### src/rtl/pe_array_ctrl.sv
`default_nettype none
// pe_array_ctrl: job sequencer that streams operand vectors into the 16-row bit-fusion PE array,
// aligns flush/bias controls to the array pipeline and buffers finished psums in a 2-entry FIFO. Rev 1.0
module pe_array_ctrl #(
  parameter int PE_ROW      = 16,
  parameter int BITS_ACT    = 8,
  parameter int BITS_WEIGHT = 8,
  parameter int N_BIAS      = 16,
  parameter int BITS_PSUM   = 32,
  parameter int PE_LAT      = 1
) (
  input  logic                          CLK,
  input  logic                          RST,
  input  logic                          i_Start,
  input  logic [3:0]                    i_Precision,
  input  logic [15:0]                   i_Steps,
  input  logic [15:0]                   i_Outputs,
  output logic                          o_Busy,
  output logic                          o_Done,
  input  logic                          i_Op_Valid,
  output logic                          o_Op_Ready,
  input  logic [BITS_ACT*PE_ROW-1:0]    i_Op_Act,
  input  logic [BITS_WEIGHT*PE_ROW-1:0] i_Op_Weight,
  input  logic [N_BIAS-1:0]             i_Op_Bias,
  output logic [BITS_ACT*PE_ROW-1:0]    o_Arr_Act,
  output logic [BITS_WEIGHT*PE_ROW-1:0] o_Arr_Weight,
  output logic [3:0]                    o_Arr_Precision,
  output logic [N_BIAS-1:0]             o_Arr_Bias,
  output logic                          o_Arr_Sel_Bias,
  output logic                          o_Arr_Flush,
  input  logic [BITS_PSUM-1:0]          i_Arr_Psum,
  output logic                          o_Res_Valid,
  input  logic                          i_Res_Ready,
  output logic [BITS_PSUM-1:0]          o_Res_Data,
  output logic                          o_Res_Last
);

  localparam int ACC_LAT = PE_LAT + 2;

  localparam logic [1:0] S_IDLE  = 2'd0;
  localparam logic [1:0] S_FLUSH = 2'd1;
  localparam logic [1:0] S_RUN   = 2'd2;
  localparam logic [1:0] S_DRAIN = 2'd3;

  logic [1:0]           state;
  logic [15:0]          steps, outputs, s_cnt, k_cnt;
  logic [3:0]           prec;
  logic [1:0]           outstanding;
  logic                 zero_done;
  logic [ACC_LAT-1:0]   tag_first, tag_last, tag_job;
  logic [N_BIAS-1:0]    bias_pipe [PE_LAT+1];
  logic [BITS_PSUM-1:0] fifo_data [2];
  logic [1:0]           fifo_last;
  logic                 wr_ptr, rd_ptr;
  logic [1:0]           fifo_cnt;

  logic accept, group_start, step_last, job_last, pop, push, pipe_empty, drain_done;

  assign group_start = (s_cnt == 16'd0);
  assign step_last   = (s_cnt == steps - 16'd1);
  assign job_last    = (k_cnt == outputs - 16'd1);
  assign accept      = i_Op_Valid & o_Op_Ready;
  assign pop         = o_Res_Valid & i_Res_Ready;
  assign push        = tag_last[ACC_LAT-1];
  assign pipe_empty  = ~|(tag_first | tag_last);
  assign drain_done  = (state == S_DRAIN) && pipe_empty && (fifo_cnt == 2'd0);

  // At a group start the FIFO must have room for the result this group will produce.
  assign o_Op_Ready      = (state == S_RUN) && (!group_start || outstanding < 2'd2);
  assign o_Busy          = (state != S_IDLE) && !drain_done;
  assign o_Done          = zero_done | drain_done;
  assign o_Arr_Flush     = (state == S_FLUSH);
  assign o_Arr_Precision = prec;
  assign o_Arr_Sel_Bias  = tag_first[PE_LAT];
  assign o_Arr_Bias      = tag_first[PE_LAT] ? bias_pipe[PE_LAT] : '0;
  assign o_Res_Valid     = (fifo_cnt != 2'd0);
  assign o_Res_Data      = fifo_data[rd_ptr];
  assign o_Res_Last      = fifo_last[rd_ptr] & o_Res_Valid;

  always_ff @(posedge CLK or posedge RST) begin
    if (RST) begin
      state     <= S_IDLE;
      steps     <= '0;
      outputs   <= '0;
      s_cnt     <= '0;
      k_cnt     <= '0;
      prec      <= '0;
      zero_done <= 1'b0;
    end else begin
      zero_done <= 1'b0;
      case (state)
        S_IDLE: begin
          if (i_Start) begin
            if (i_Steps == 16'd0 || i_Outputs == 16'd0) begin
              zero_done <= 1'b1;
            end else begin
              steps   <= i_Steps;
              outputs <= i_Outputs;
              prec    <= i_Precision;
              s_cnt   <= '0;
              k_cnt   <= '0;
              state   <= S_FLUSH;
            end
          end
        end
        S_FLUSH: state <= S_RUN;
        S_RUN: begin
          if (accept) begin
            if (step_last) begin
              s_cnt <= '0;
              k_cnt <= k_cnt + 16'd1;
              if (job_last) state <= S_DRAIN;
            end else begin
              s_cnt <= s_cnt + 16'd1;
            end
          end
        end
        default: begin
          if (drain_done) state <= S_IDLE;
        end
      endcase
    end
  end

  // Idle and starved cycles present zero operands so the array accumulates nothing.
  always_ff @(posedge CLK or posedge RST) begin
    if (RST) begin
      o_Arr_Act    <= '0;
      o_Arr_Weight <= '0;
      tag_first    <= '0;
      tag_last     <= '0;
      tag_job      <= '0;
      outstanding  <= '0;
      for (int i = 0; i <= PE_LAT; i++) bias_pipe[i] <= '0;
    end else begin
      o_Arr_Act    <= accept ? i_Op_Act : '0;
      o_Arr_Weight <= accept ? i_Op_Weight : '0;
      tag_first    <= {tag_first[ACC_LAT-2:0], accept & group_start};
      tag_last     <= {tag_last[ACC_LAT-2:0], accept & step_last};
      tag_job      <= {tag_job[ACC_LAT-2:0], accept & step_last & job_last};
      bias_pipe[0] <= (accept & group_start) ? i_Op_Bias : '0;
      for (int i = 1; i <= PE_LAT; i++) bias_pipe[i] <= bias_pipe[i-1];
      case ({accept & group_start, pop})
        2'b10:   outstanding <= outstanding + 2'd1;
        2'b01:   outstanding <= outstanding - 2'd1;
        default: outstanding <= outstanding;
      endcase
    end
  end

  always_ff @(posedge CLK or posedge RST) begin
    if (RST) begin
      fifo_data[0] <= '0;
      fifo_data[1] <= '0;
      fifo_last    <= '0;
      wr_ptr       <= 1'b0;
      rd_ptr       <= 1'b0;
      fifo_cnt     <= '0;
    end else begin
      if (push) begin
        fifo_data[wr_ptr] <= i_Arr_Psum;
        fifo_last[wr_ptr] <= tag_job[ACC_LAT-1];
        wr_ptr            <= ~wr_ptr;
      end
      if (pop) rd_ptr <= ~rd_ptr;
      case ({push, pop})
        2'b10:   fifo_cnt <= fifo_cnt + 2'd1;
        2'b01:   fifo_cnt <= fifo_cnt - 2'd1;
        default: fifo_cnt <= fifo_cnt;
      endcase
    end
  end

endmodule
`default_nettype wire

### config.mk
export PLATFORM = ihp-sg13g2
export DESIGN_NAME = pe_array_ctrl
export DESIGN_NICKNAME = d
export VERILOG_FILES = /design/src/rtl/pe_array_ctrl.sv
export SDC_FILE = /design/constraint.sdc
export NUM_CORES = 1
export LEC_CHECK = 0
export BUFFER_PORTS_ARGS = -buffer_cell sg13g2_buf_2
export CAP_MARGIN = 10
export CORE_MARGIN = 24
export CORE_UTILIZATION = 50
export DETAILED_ROUTE_END_ITERATION = 8
export PLACE_DENSITY = 0.87
export SYNTH_ARGS = -nofsm -noshare
export SYNTH_HDL_FRONTEND = slang
export SYNTH_SLANG_ARGS = --single-unit
### constraint.sdc
create_clock -name CLK -period 12.4 [get_ports CLK]
set_input_delay 1.86 -clock CLK [delete_from_list [all_inputs] [get_ports CLK]]
set_output_delay 1.86 -clock CLK [all_outputs]
set_load 0.03 [all_outputs]
Word-level counts from Yosys, hierarchy flattened. Index checks and enable logic that the tools add are counted.

Add/subtract/negate cells: 8. $lt $le $gt $ge: 7. Equal/unequal tests: 14. Mux-type cells: 35. Bitwise gates (word level): 13. Reductions and logical operators: 27.

Operators by type and width (number): $mux W128 (2); $mux W16 (8); $mux W32 (4); $bwmux W64 (1); $pmux W16 S2 (2); $logic_not A16 Y1 (3); $add A16 B1 Y16 const B (2); $demux W32 S1 (1); $eq A16 B16 Y1 (2); $sub A16 B1 Y16 const B (2); $mux W2 (6); $ne A2 B2 Y1 const B (5); $reduce_bool A2 Y1 (5); $eq A2 B2 Y1 const B (4); $pmux W2 S2 (2); $and A1 B1 Y1 (6); $eq A2 B1 Y1 const B (3); $logic_and A1 B1 Y1 (6); $mux W1 (6); $pmux W2 S3 (1); $reduce_and A6 Y1 (1); $reduce_and A5 Y1 (1); $add A2 B1 Y2 const B (2); $ge A2 B2 Y1 const B (2); other kinds (18) (27).

Bits in registers: 440. Input bits: 345. Output and inout bits: 315.

Longest topological paths before layout. Gate-level depths: netlist of the first run.

Word-level depth: 8. Depth in mapped cells: 12. Depth with buffers taken out: 8.

Worst setup path before layout of the first run. No wires, ideal clock.

Path type: input to register. From: input i_Start. To: register s_cnt[15]. Library setup time: 0.117 ns. Arrival: 2.911 ns. Required time: 12.283 ns. Slack: 9.372 ns. Stages on the path: 9. Buffers on the path: 1. Cells stage by stage: inv_1 or2_1 nor3_1 buf_1 a21oi_1 nor4_1 nand3_1 xnor2_1 and2_1.

Longest elaborated chain between the ends: 2.

RTL lines: start, declared (RTL line 14) `input logic i_Start,`; $ne A2 B2 Y1 (no source line); $reduce_and A4 Y1 (no source line); end signal, assigned (RTL line 114) `s_cnt <= s_cnt + 16'd1;`; end, declared (RTL line 46) `logic [15:0] steps, outputs, s_cnt, k_cnt;`.

No other way between the ends. A chain may end at the register's enable or synchronous reset.

Worst setup path after layout of the first run.
From: register rd_ptr. To: output o_Res_Data[18].

Longest elaborated chain between the ends: 4.

RTL lines: start, declared (RTL line 54) `logic wr_ptr, rd_ptr;`; start signal, assigned (RTL line 165) `if (pop) rd_ptr <= ~rd_ptr;`; $not A1 Y2 (not written as such) (RTL line 77) `assign o_Res_Data = fifo_data[rd_ptr];`; $mux W32 (not written as such) (3 in series) (RTL line 77); end, declared (RTL line 34) `output logic [BITS_PSUM-1:0] o_Res_Data,`.

No other way between the ends. The select of a mux whose other input is x is not followed.

==> impl_metrics.json, run 1 <==
{
  "cts_htree_levels": 3,
  "hold_ws_ns": 0.191,
  "critPathLaunch": "rd_ptr",
  "final_area_sq_um": 40100,
  "io_buffers": 659,
  "synth_area_sq_um": 31100,
  "worst-path-buf-inv": 3,
  "final_common_cell": "buf_2",
  "fmax_ghz": 0.293,
  "yosysSeqAreaShare": 0.693,
  "cap_violations": 0,
  "overflow": 0,
  "stdcell_count": 2113,
  "tightest_slew_ns": 0.597,
  "setup_slack_ns": 8.99,
  "final_cell_mix": "659 x buf_2, 440 x dfrbpq_1, 304 x and2_1, 146 x buf_1, 137 x mux2_1",
  "rows": 65,
  "ff2ff_path_depth": 11,
  "crit_path_end": "o_Res_Data[18]",
  "drc": 0,
  "syn-num-nets": 1683,
  "drive_above_1_share": 0.345,
  "setup_tns_ns": 0,
  "place_ws_ns": 8.71,
  "dp_hpwl_mm": 68.4,
  "maxSlewHeadroom": 0.762,
  "cp_max_fo": 8,
  "n_antenna_cell": 0,
  "arrival_ns": 1.55,
  "grt_pass1_wl_mm": 120,
  "core_area_sq_um": 61200,
  "die_y_microns": 297,
  "p_total_mw": 3.42,
  "grt_max_degree": 9,
  "ctsResizeCount": 0,
  "via_count": 13082,
  "place_inst": 2048,
  "die_x_microns": 297,
  "synth_area_per_cell_sq_um": 23.3,
  "drtPass1Iterations": 5,
  "post_dp_cell_area_sq_um": 37400,
  "taps": 0,
  "finalHoldViolCount": 0,
  "p_per_area_nw_per_um2": 85.3,
  "hold_buffers": 0,
  "metal3_length_mm": 36.1,
  "cts_tree": "done",
  "drv_slew": 0,
  "cts_sinks": 440,
  "crit_top_cell": "buf_1",
  "synth_ff_type": "dfrbpq_1",
  "wire_per_inst_microns": 40.5,
  "synthToLayoutAreaGrowth_pct": 29.0,
  "start_kind": "flop",
  "ys_ff_latch": 440,
  "power.leakage_nw": 1670,
  "path_class": "reg2out",
  "worstPathRequired_ns": 10.54,
  "synth_top_area_cell": "dfrbpq_1",
  "min_period_ns": 3.41,
  "yosys-top-cells-area": "dfrbpq_1 69%, and2_1 8.9%, mux2_1 8.0%",
  "r2r-start": "state[1]",
  "min_period_over_period": 0.275,
  "clock_path_buffers": 3,
  "metal4_length_mm": 2.14,
  "cp.depth": 4,
  "clk_latency_ns": 0.34,
  "r2r_slack_ns": 9.74,
  "wl_mm": 85.7,
  "synth_top_area_frac": 0.693,
  "start_util": 0.508,
  "fp.dieArea_sq_um": 88500,
  "cts_inserted_buffers": 64,
  "synthDistinctLibCells": 31,
  "r2r_end": "o_Arr_Weight[115]",
  "fin_skew_ns": 0.0152,
  "synthCells": 1338,
  "grt_antenna_before_repair": 0,
  "cp_top_family": "buffers and inverters",
  "path_cells": "buf_1 -> buf_1 -> mux2_1 -> buf_2",
  "synth_warnings": 1,
  "nFillCells": 2628,
  "gr-usage-all-layers": 0.122,
  "drv_fanout": 0,
  "final_nets": 2459,
  "postLayoutCoreUtil": 0.656,
  "worstSetupEndpointType": "primary output",
  "grt_pass1_vias": 13287,
  "irDropWorstVdd_mv": 3.56,
  "wl_metal2_mm": 47.4,
  "postCtsSetupBuffers": 0,
  "status": "completed",
  "grt_setup_unrepaired": "false",
  "io_pins": 660,
  "max_stage_delay_ns": 0.29,
  "clk_pin_slew_ns": 0.03,
  "drt_iter0_drc": 906,
  "place_congestion": 0.655,
  "hold_class": "reg2reg",
  "cts-root-buf": "buf_8",
  "cp_slowest_cell": "dfrbpq_1",
  "via_per_inst": 6.19,
  "finalSetupViolations": 0,
  "final_antenna_net_count": 0
}
[per-layer routing]
layer   track usage  share of wire
Metal2        0.319           0.55
Metal3        0.180           0.42
Metal4      0.00217          0.025
Metal5            0       0.000070
[synth_stat cells, types with 9 or more instances]
cell        n
inv_1      28
or2_1       9
nor3_1     20
a21oi_1    10
dfrbpq_1  440
nand2b_1   10
nor4_1     21
o21ai_1    33
xor2_1     23
buf_1      88
and2_1    304
nand3_1    24
nand2_1    29
xnor2_1    23
nor2b_1    15
a22oi_1    18
nand4_1    13
nor2_1     54
mux2_1    137
[how the worst min path moves through the flow]
stage | start | endpoint | slack (ns) | cells after the start
2_1_floorplan | bias_pipe[16] | bias_pipe[0] | 0.18 | 0
3_3_place_gp | bias_pipe[30] | bias_pipe[14] | 0.19 | 0
3_5_place_dp | bias_pipe[25] | bias_pipe[9] | 0.18 | 0
4_1_cts | bias_pipe[29] | bias_pipe[13] | 0.19 | 0
5_1_grt | bias_pipe[27] | bias_pipe[11] | 0.19 | 0
6_report | bias_pipe[31] | bias_pipe[15] | 0.19 | 0
[power breakdown]
| part | switching (mW) | internal, mW |
|---|---|---|
| registers | 0.0314 | 2.00 |
| clock network | 0.398 | 0.705 |
| logic | 0.170 | 0.120 |
| total | 0.599 | 2.82 |
[flip-flops by register name, summed over array words and instances (netlist names), 2 cells and up]
register	cells
tag_first	3
o_Arr_Precision	4
fifo_last	2
o_Arr_Weight	128
s_cnt	16
o_Arr_Act	128
outputs	16
tag_job	3
outstanding	2
bias_pipe	32
steps	16
k_cnt	16
tag_last	3
fifo_cnt	2
state	2
fifo_data	64
[cell type report]
type,count,area (sq um),area share
timing repair buffer,805,7040,0.175
clock buffer,65,2750,0.0686
sequential,440,21600,0.537
inverter,28,152,0.00380
multi-input combinational,775,8650,0.215
[logic make-up after synthesis]
logic type	synth area share
AOI/OAI and AO/OA	0.0210
xor gates and xnor gates	0.0215
and+or+nand+nor	0.156
muxes	0.0799
buffers and inverters	0.0294
DFF	0.693
Note: power is estimated with default switching activity, not from simulation.
==> run 2: changes to the inputs <==
==> constraint.sdc (replaced) <==
create_clock -name CLK -period 3.2 [get_ports CLK]
set_input_delay 0.48 -clock CLK [delete_from_list [all_inputs] [get_ports CLK]]
set_output_delay 0.48 -clock CLK [all_outputs]
set_load 0.03 [all_outputs]
==> run 2 against run 1 <==
Net effect: register-to-register slack worse by 8.9 ns; worst setup slack got worse by 8.1 ns; worst hold slack worse by 0.0037 ns; critical endpoint is now k_cnt[10].
==> impl_metrics.json, run 2 (same netlist as run 1, synthesis figures left out) <==
{
  "clk_latency_ns": 0.34,
  "io_pins": 660,
  "tightest_slew_ns": 0.487,
  "grt_pass1_vias": 13062,
  "postCtsSetupBuffers": 0,
  "cap_violations": 0,
  "start_util": 0.508,
  "setup_tns_ns": 0,
  "irDropWorstVdd_mv": 8.40,
  "reg.largest.list": "o_Arr_Act x128, o_Arr_Weight x128, fifo_data x64",
  "rows": 65,
  "cts_tree": "done",
  "cp_max_fo": 8,
  "maxSlewHeadroom": 0.806,
  "status": "completed",
  "final_antenna_net_count": 0,
  "cts_sinks": 440,
  "ctsResizeCount": 0,
  "hold_buffers": 0,
  "io_buffers": 659,
  "n_antenna_cell": 0,
  "worstPathRequired_ns": 3.40,
  "finalHoldViolCount": 0,
  "die_x_microns": 297,
  "path_class": "reg2reg",
  "core_area_sq_um": 61200,
  "grt_max_degree": 9,
  "wire_per_inst_microns": 40.5,
  "overflow": 0,
  "clock_path_buffers": 3,
  "metal4_length_mm": 2.70,
  "via_count": 13249,
  "via_per_inst": 6.26,
  "arrival_ns": 2.54,
  "final_nets": 2463,
  "hold_class": "reg2reg",
  "dp_hpwl_mm": 69.1,
  "taps": 0,
  "final_common_cell": "buf_2",
  "fmax_ghz": 0.428,
  "drive_above_1_share": 0.345,
  "wl_mm": 85.8,
  "cts_inserted_buffers": 64,
  "power.leakage_nw": 1680,
  "p_per_area_nw_per_um2": 329,
  "drtPass1Iterations": 4,
  "synthToLayoutAreaGrowth_pct": 29.1,
  "fp.dieArea_sq_um": 88500,
  "wl_metal2_mm": 46.4,
  "start_kind": "flop",
  "metal3_length_mm": 36.6,
  "place_congestion": 0.674,
  "clk_pin_slew_ns": 0.03,
  "final_cell_mix": "661 x buf_2, 440 x dfrbpq_1, 304 x and2_1, 148 x buf_1, 137 x mux2_1",
  "finalSetupViolations": 0,
  "drv_slew": 0,
  "grt_antenna_before_repair": 0,
  "drt_iter0_drc": 869,
  "fin_skew_ns": 0.0160,
  "drv_fanout": 0,
  "gr-usage-all-layers": 0.121,
  "cts_htree_levels": 3,
  "hold_ws_ns": 0.187,
  "die_y_microns": 297,
  "cts-root-buf": "buf_8",
  "grt_setup_unrepaired": "false",
  "min_period_over_period": 0.730,
  "drc": 0,
  "grt_pass1_wl_mm": 119,
  "min_period_ns": 2.34,
  "worstSetupEndpointType": "flop"
}
-- run 2: layout make-up --
class                   instances  area (sq um)
clock buffers                  65          2750
fillers                      2622         21000
inverters                      28           158
multi-input cells             775          8650
flip-flops and latches        440         21600
repair buffers                809          7070
-- run 2: power breakdown --
| group | total, mW | switching (mW) | internal (mW) |
|---|---|---|---|
| Clock | 4.25 | 1.51 | 2.73 |
| Sequential | 7.86 | 0.122 | 7.74 |
| Combinational | 1.13 | 0.661 | 0.468 |
| Total | 13.2 | 2.30 | 10.9 |
-- run 2: worst max-delay path: stages (launching register included) --
cell	delay, ns
dfrbpq_1	0.21
nor4_2	0.26
nand3_1	0.33
or4_1	0.26
nand3_1	0.06
nand4_1	0.26
nor3_2	0.15
or2_1	0.19
buf_1	0.19
buf_1	0.21
o21ai_1	0.09
-- run 2: path summary, 6_finish.rpt --
check | endpoint | slack (ns) | start | cells after the start
hold reg to reg | bias_pipe[15] | 0.19 | bias_pipe[31] | 0
setup reg to reg | k_cnt[10] | 0.86 | steps[4] | 10
min in group asynchronous | o_Arr_Weight[106] | 0.36 | RST | 2
hold / removal | bias_pipe[15] | 0.19 | bias_pipe[31] | 0
setup / recovery | k_cnt[10] | 0.86 | steps[4] | 10
max in group asynchronous | o_Arr_Act[21] | 1.69 | RST | 7
-- run 2: through the flow --
| stage | total power [mW] | setup slack (ns) | util | std cells | cell area [sq um] |
|---|---|---|---|---|---|
| floorplan | 8.54 | 0.617 | - | 1338 | 31100 |
| global placement | 8.98 | 1.07 | 0.612 | 2052 | 37400 |
| detailed placement | 9.03 | 0.942 | 0.612 | 2052 | 37400 |
| CTS | 13.2 | 0.926 | 0.657 | 2117 | 40200 |
| global route | 13.5 | 0.734 | 0.657 | 2117 | 40200 |
| finish | 13.2 | 0.865 | 0.657 | 2117 | 40200 |
-- run 2: routing by layer --
| metal | part of all wire | vias to the layer above | track usage |
|---|---|---|---|
| Metal2 | 0.54 | 6520 | 0.316 |
| Metal4 | 0.031 | 6 | 0.00226 |
| Metal3 | 0.43 | 400 | 0.182 |
| Metal5 | 0.00097 | - | 0 |
| Metal1 | - | 6323 | - |
==> run 3: changes to the inputs <==
--- a/config.mk
+++ b/config.mk
@@ -8,9 +8,9 @@
 export BUFFER_PORTS_ARGS = -buffer_cell sg13g2_buf_2
 export CAP_MARGIN = 10
 export CORE_MARGIN = 24
-export CORE_UTILIZATION = 50
+export CORE_UTILIZATION = 45
 export DETAILED_ROUTE_END_ITERATION = 8
-export PLACE_DENSITY = 0.87
+export PLACE_DENSITY = 0.82
 export SYNTH_ARGS = -nofsm -noshare
 export SYNTH_HDL_FRONTEND = slang
 export SYNTH_SLANG_ARGS = --single-unit
==> constraint.sdc (replaced) <==
create_clock -name CLK -period 1.9 [get_ports CLK]
set_input_delay 0.285 -clock CLK [delete_from_list [all_inputs] [get_ports CLK]]
set_output_delay 0.285 -clock CLK [all_outputs]
set_load 0.03 [all_outputs]
==> run 3 against run 2 <==
Net effect: clock power up 69%; count of clock-buffer cells in the layout unchanged; first-iteration DRC count up 2.1%; sequential cell count unchanged; sequential share of layout area down 0.46 points; cell count up 1.7%; fmax up 31%; worst hold slack worse by 0.11 ns.
==> impl_metrics.json, run 3 (same netlist as run 1, synthesis figures left out) <==
{
  "n_antenna_cell": 0,
  "io_pins": 660,
  "final_nets": 2500,
  "cap_violations": 0,
  "cts_htree_levels": 3,
  "cts_sinks": 440,
  "grt_max_degree": 9,
  "die_y_microns": 311,
  "grt_pass1_vias": 13067,
  "arrival_ns": 2.01,
  "min_period_ns": 1.78,
  "min_period_over_period": 0.938,
  "cp_max_fo": 7,
  "drtPass1Iterations": 4,
  "status": "completed",
  "worstSetupEndpointType": "flop",
  "wl_mm": 86.9,
  "hold_class": "in2reg",
  "drc": 0,
  "via_count": 13017,
  "grt_pass1_wl_mm": 120,
  "io_buffers": 659,
  "grt_antenna_before_repair": 0,
  "fin_skew_ns": 0.0151,
  "postLayoutCoreUtil": 0.601,
  "via_per_inst": 6.04,
  "place_congestion": 0.698,
  "p_sw_mw": 3.89,
  "dp_hpwl_mm": 71.6,
  "drive_above_1_share": 0.348,
  "fp.dieArea_sq_um": 96700,
  "irDropWorstVdd_mv": 9.03,
  "place_inst": 2085,
  "cts-root-buf": "buf_8",
  "final_cell_mix": "673 x buf_2, 440 x dfrbpq_1, 304 x and2_1, 166 x buf_1, 137 x mux2_1",
  "hold_ws_ns": 0.0809,
  "setup_tns_ns": 0,
  "clk_latency_ns": 0.35,
  "final_common_cell": "buf_2",
  "clockPowerShare": 0.321,
  "sequentialPowerShare": 0.593,
  "clock_path_buffers": 3,
  "cts_tree": "done",
  "synthToLayoutAreaGrowth_pct": 30.3,
  "die_x_microns": 311,
  "drt_iter0_drc": 887,
  "wire_per_inst_microns": 40.4,
  "power.leakage_nw": 2040,
  "clk_pin_slew_ns": 0.03,
  "rows": 68,
  "grt_setup_unrepaired": "false",
  "reg.largest.list": "o_Arr_Act x128, o_Arr_Weight x128, fifo_data x64",
  "maxSlewHeadroom": 0.880,
  "finalHoldViolCount": 0,
  "nFillCells": 3142,
  "drv_fanout": 0,
  "switching_share": 0.174,
  "overflow": 0,
  "pwr-share-comb": 0.086,
  "final_antenna_net_count": 0,
  "hold_buffers": 0,
  "gr-usage-all-layers": 0.113,
  "worstPathRequired_ns": 2.13,
  "p_per_area_nw_per_um2": 551,
  "taps": 0,
  "drv_slew": 0,
  "tightest_slew_ns": 0.302,
  "start_kind": "flop",
  "p_int_mw": 18.4,
  "fmax_ghz": 0.561,
  "cts_inserted_buffers": 64,
  "path_class": "reg2reg",
  "finalSetupViolations": 0,
  "start_util": 0.461,
  "core_area_sq_um": 67500,
  "stdcell_count": 2154
}
## run 3: worst max-delay path: stages, from the launching register on
cell and delay, ns:
dfrbpq_1 0.23, or4_1 0.29, nor2_1 0.11, mux2_1 0.20, a22oi_1 0.10, nand4_1 0.19
nor3_2 0.12, or2_1 0.17, buf_1 0.17, o21ai_1 0.09
## run 3: final cells by class
class,count,area [sq um],area share
Clock buffer,65,2750,0.0679
Multi-Input combinational cell,775,8650,0.213
Sequential cell,440,21600,0.532
Inverter,28,165,0.00407
Timing Repair Buffer,846,7410,0.183
## run 3: stage by stage
stage / worst slack [ns] / power (mW) / instance area (sq um)
6_report: 0.118 / 22.3 / 40500
4_1_cts: 0.0485 / 22.4 / 40500
3_3_place_gp: 0.174 / 15.2 / 37700
2_1_floorplan: 0.170 / 14.3 / 31100
5_1_grt: 0.0139 / 22.8 / 40500
3_5_place_dp: 0.0736 / 15.2 / 37700
## run 3: what timing repair did
action / in CTS / in global routing
setup buffers: 0 / 4
endpoints found under the setup margin: 0 / 24
resized for setup: 0 / 2
## run 3: power by group through the flow
stage | Combinational, mW | Sequential, mW | Clock, mW
6_report | 1.93 | 13.2 | 7.17
5_1_grt | 2.05 | 13.3 | 7.51
4_1_cts | 1.93 | 13.2 | 7.20
3_5_place_dp | 1.91 | 13.3 | 0
3_3_place_gp | 1.86 | 13.3 | 0
2_1_floorplan | 0.790 | 13.6 | 0
## run 3: routing by layer
layer	wire length (microns)	share of wire	vias to the layer above	GRT usage
Metal4	2610	0.030	4	0.00349
Metal1	-	-	6410	-
Metal5	18	0.00021	-	0
Metal2	47000	0.54	6259	0.287
Metal3	37300	0.43	344	0.173
## run 3: worst paths after layout
check | end | cells after the start | slack [ns] | startpoint
worst max-delay path | k_cnt[4] | 9 | 0.12 | steps[1]
worst min-delay path | o_Arr_Weight[26] | 2 | 0.08 | i_Op_Weight[26]
worst max register to register | k_cnt[4] | 9 | 0.12 | steps[1]
worst min register to register | bias_pipe[4] | 0 | 0.19 | bias_pipe[20]
max in group asynchronous | o_Arr_Act[37] | 5 | 1.04 | RST
min in group asynchronous | tag_job[2] | 3 | 0.29 | RST
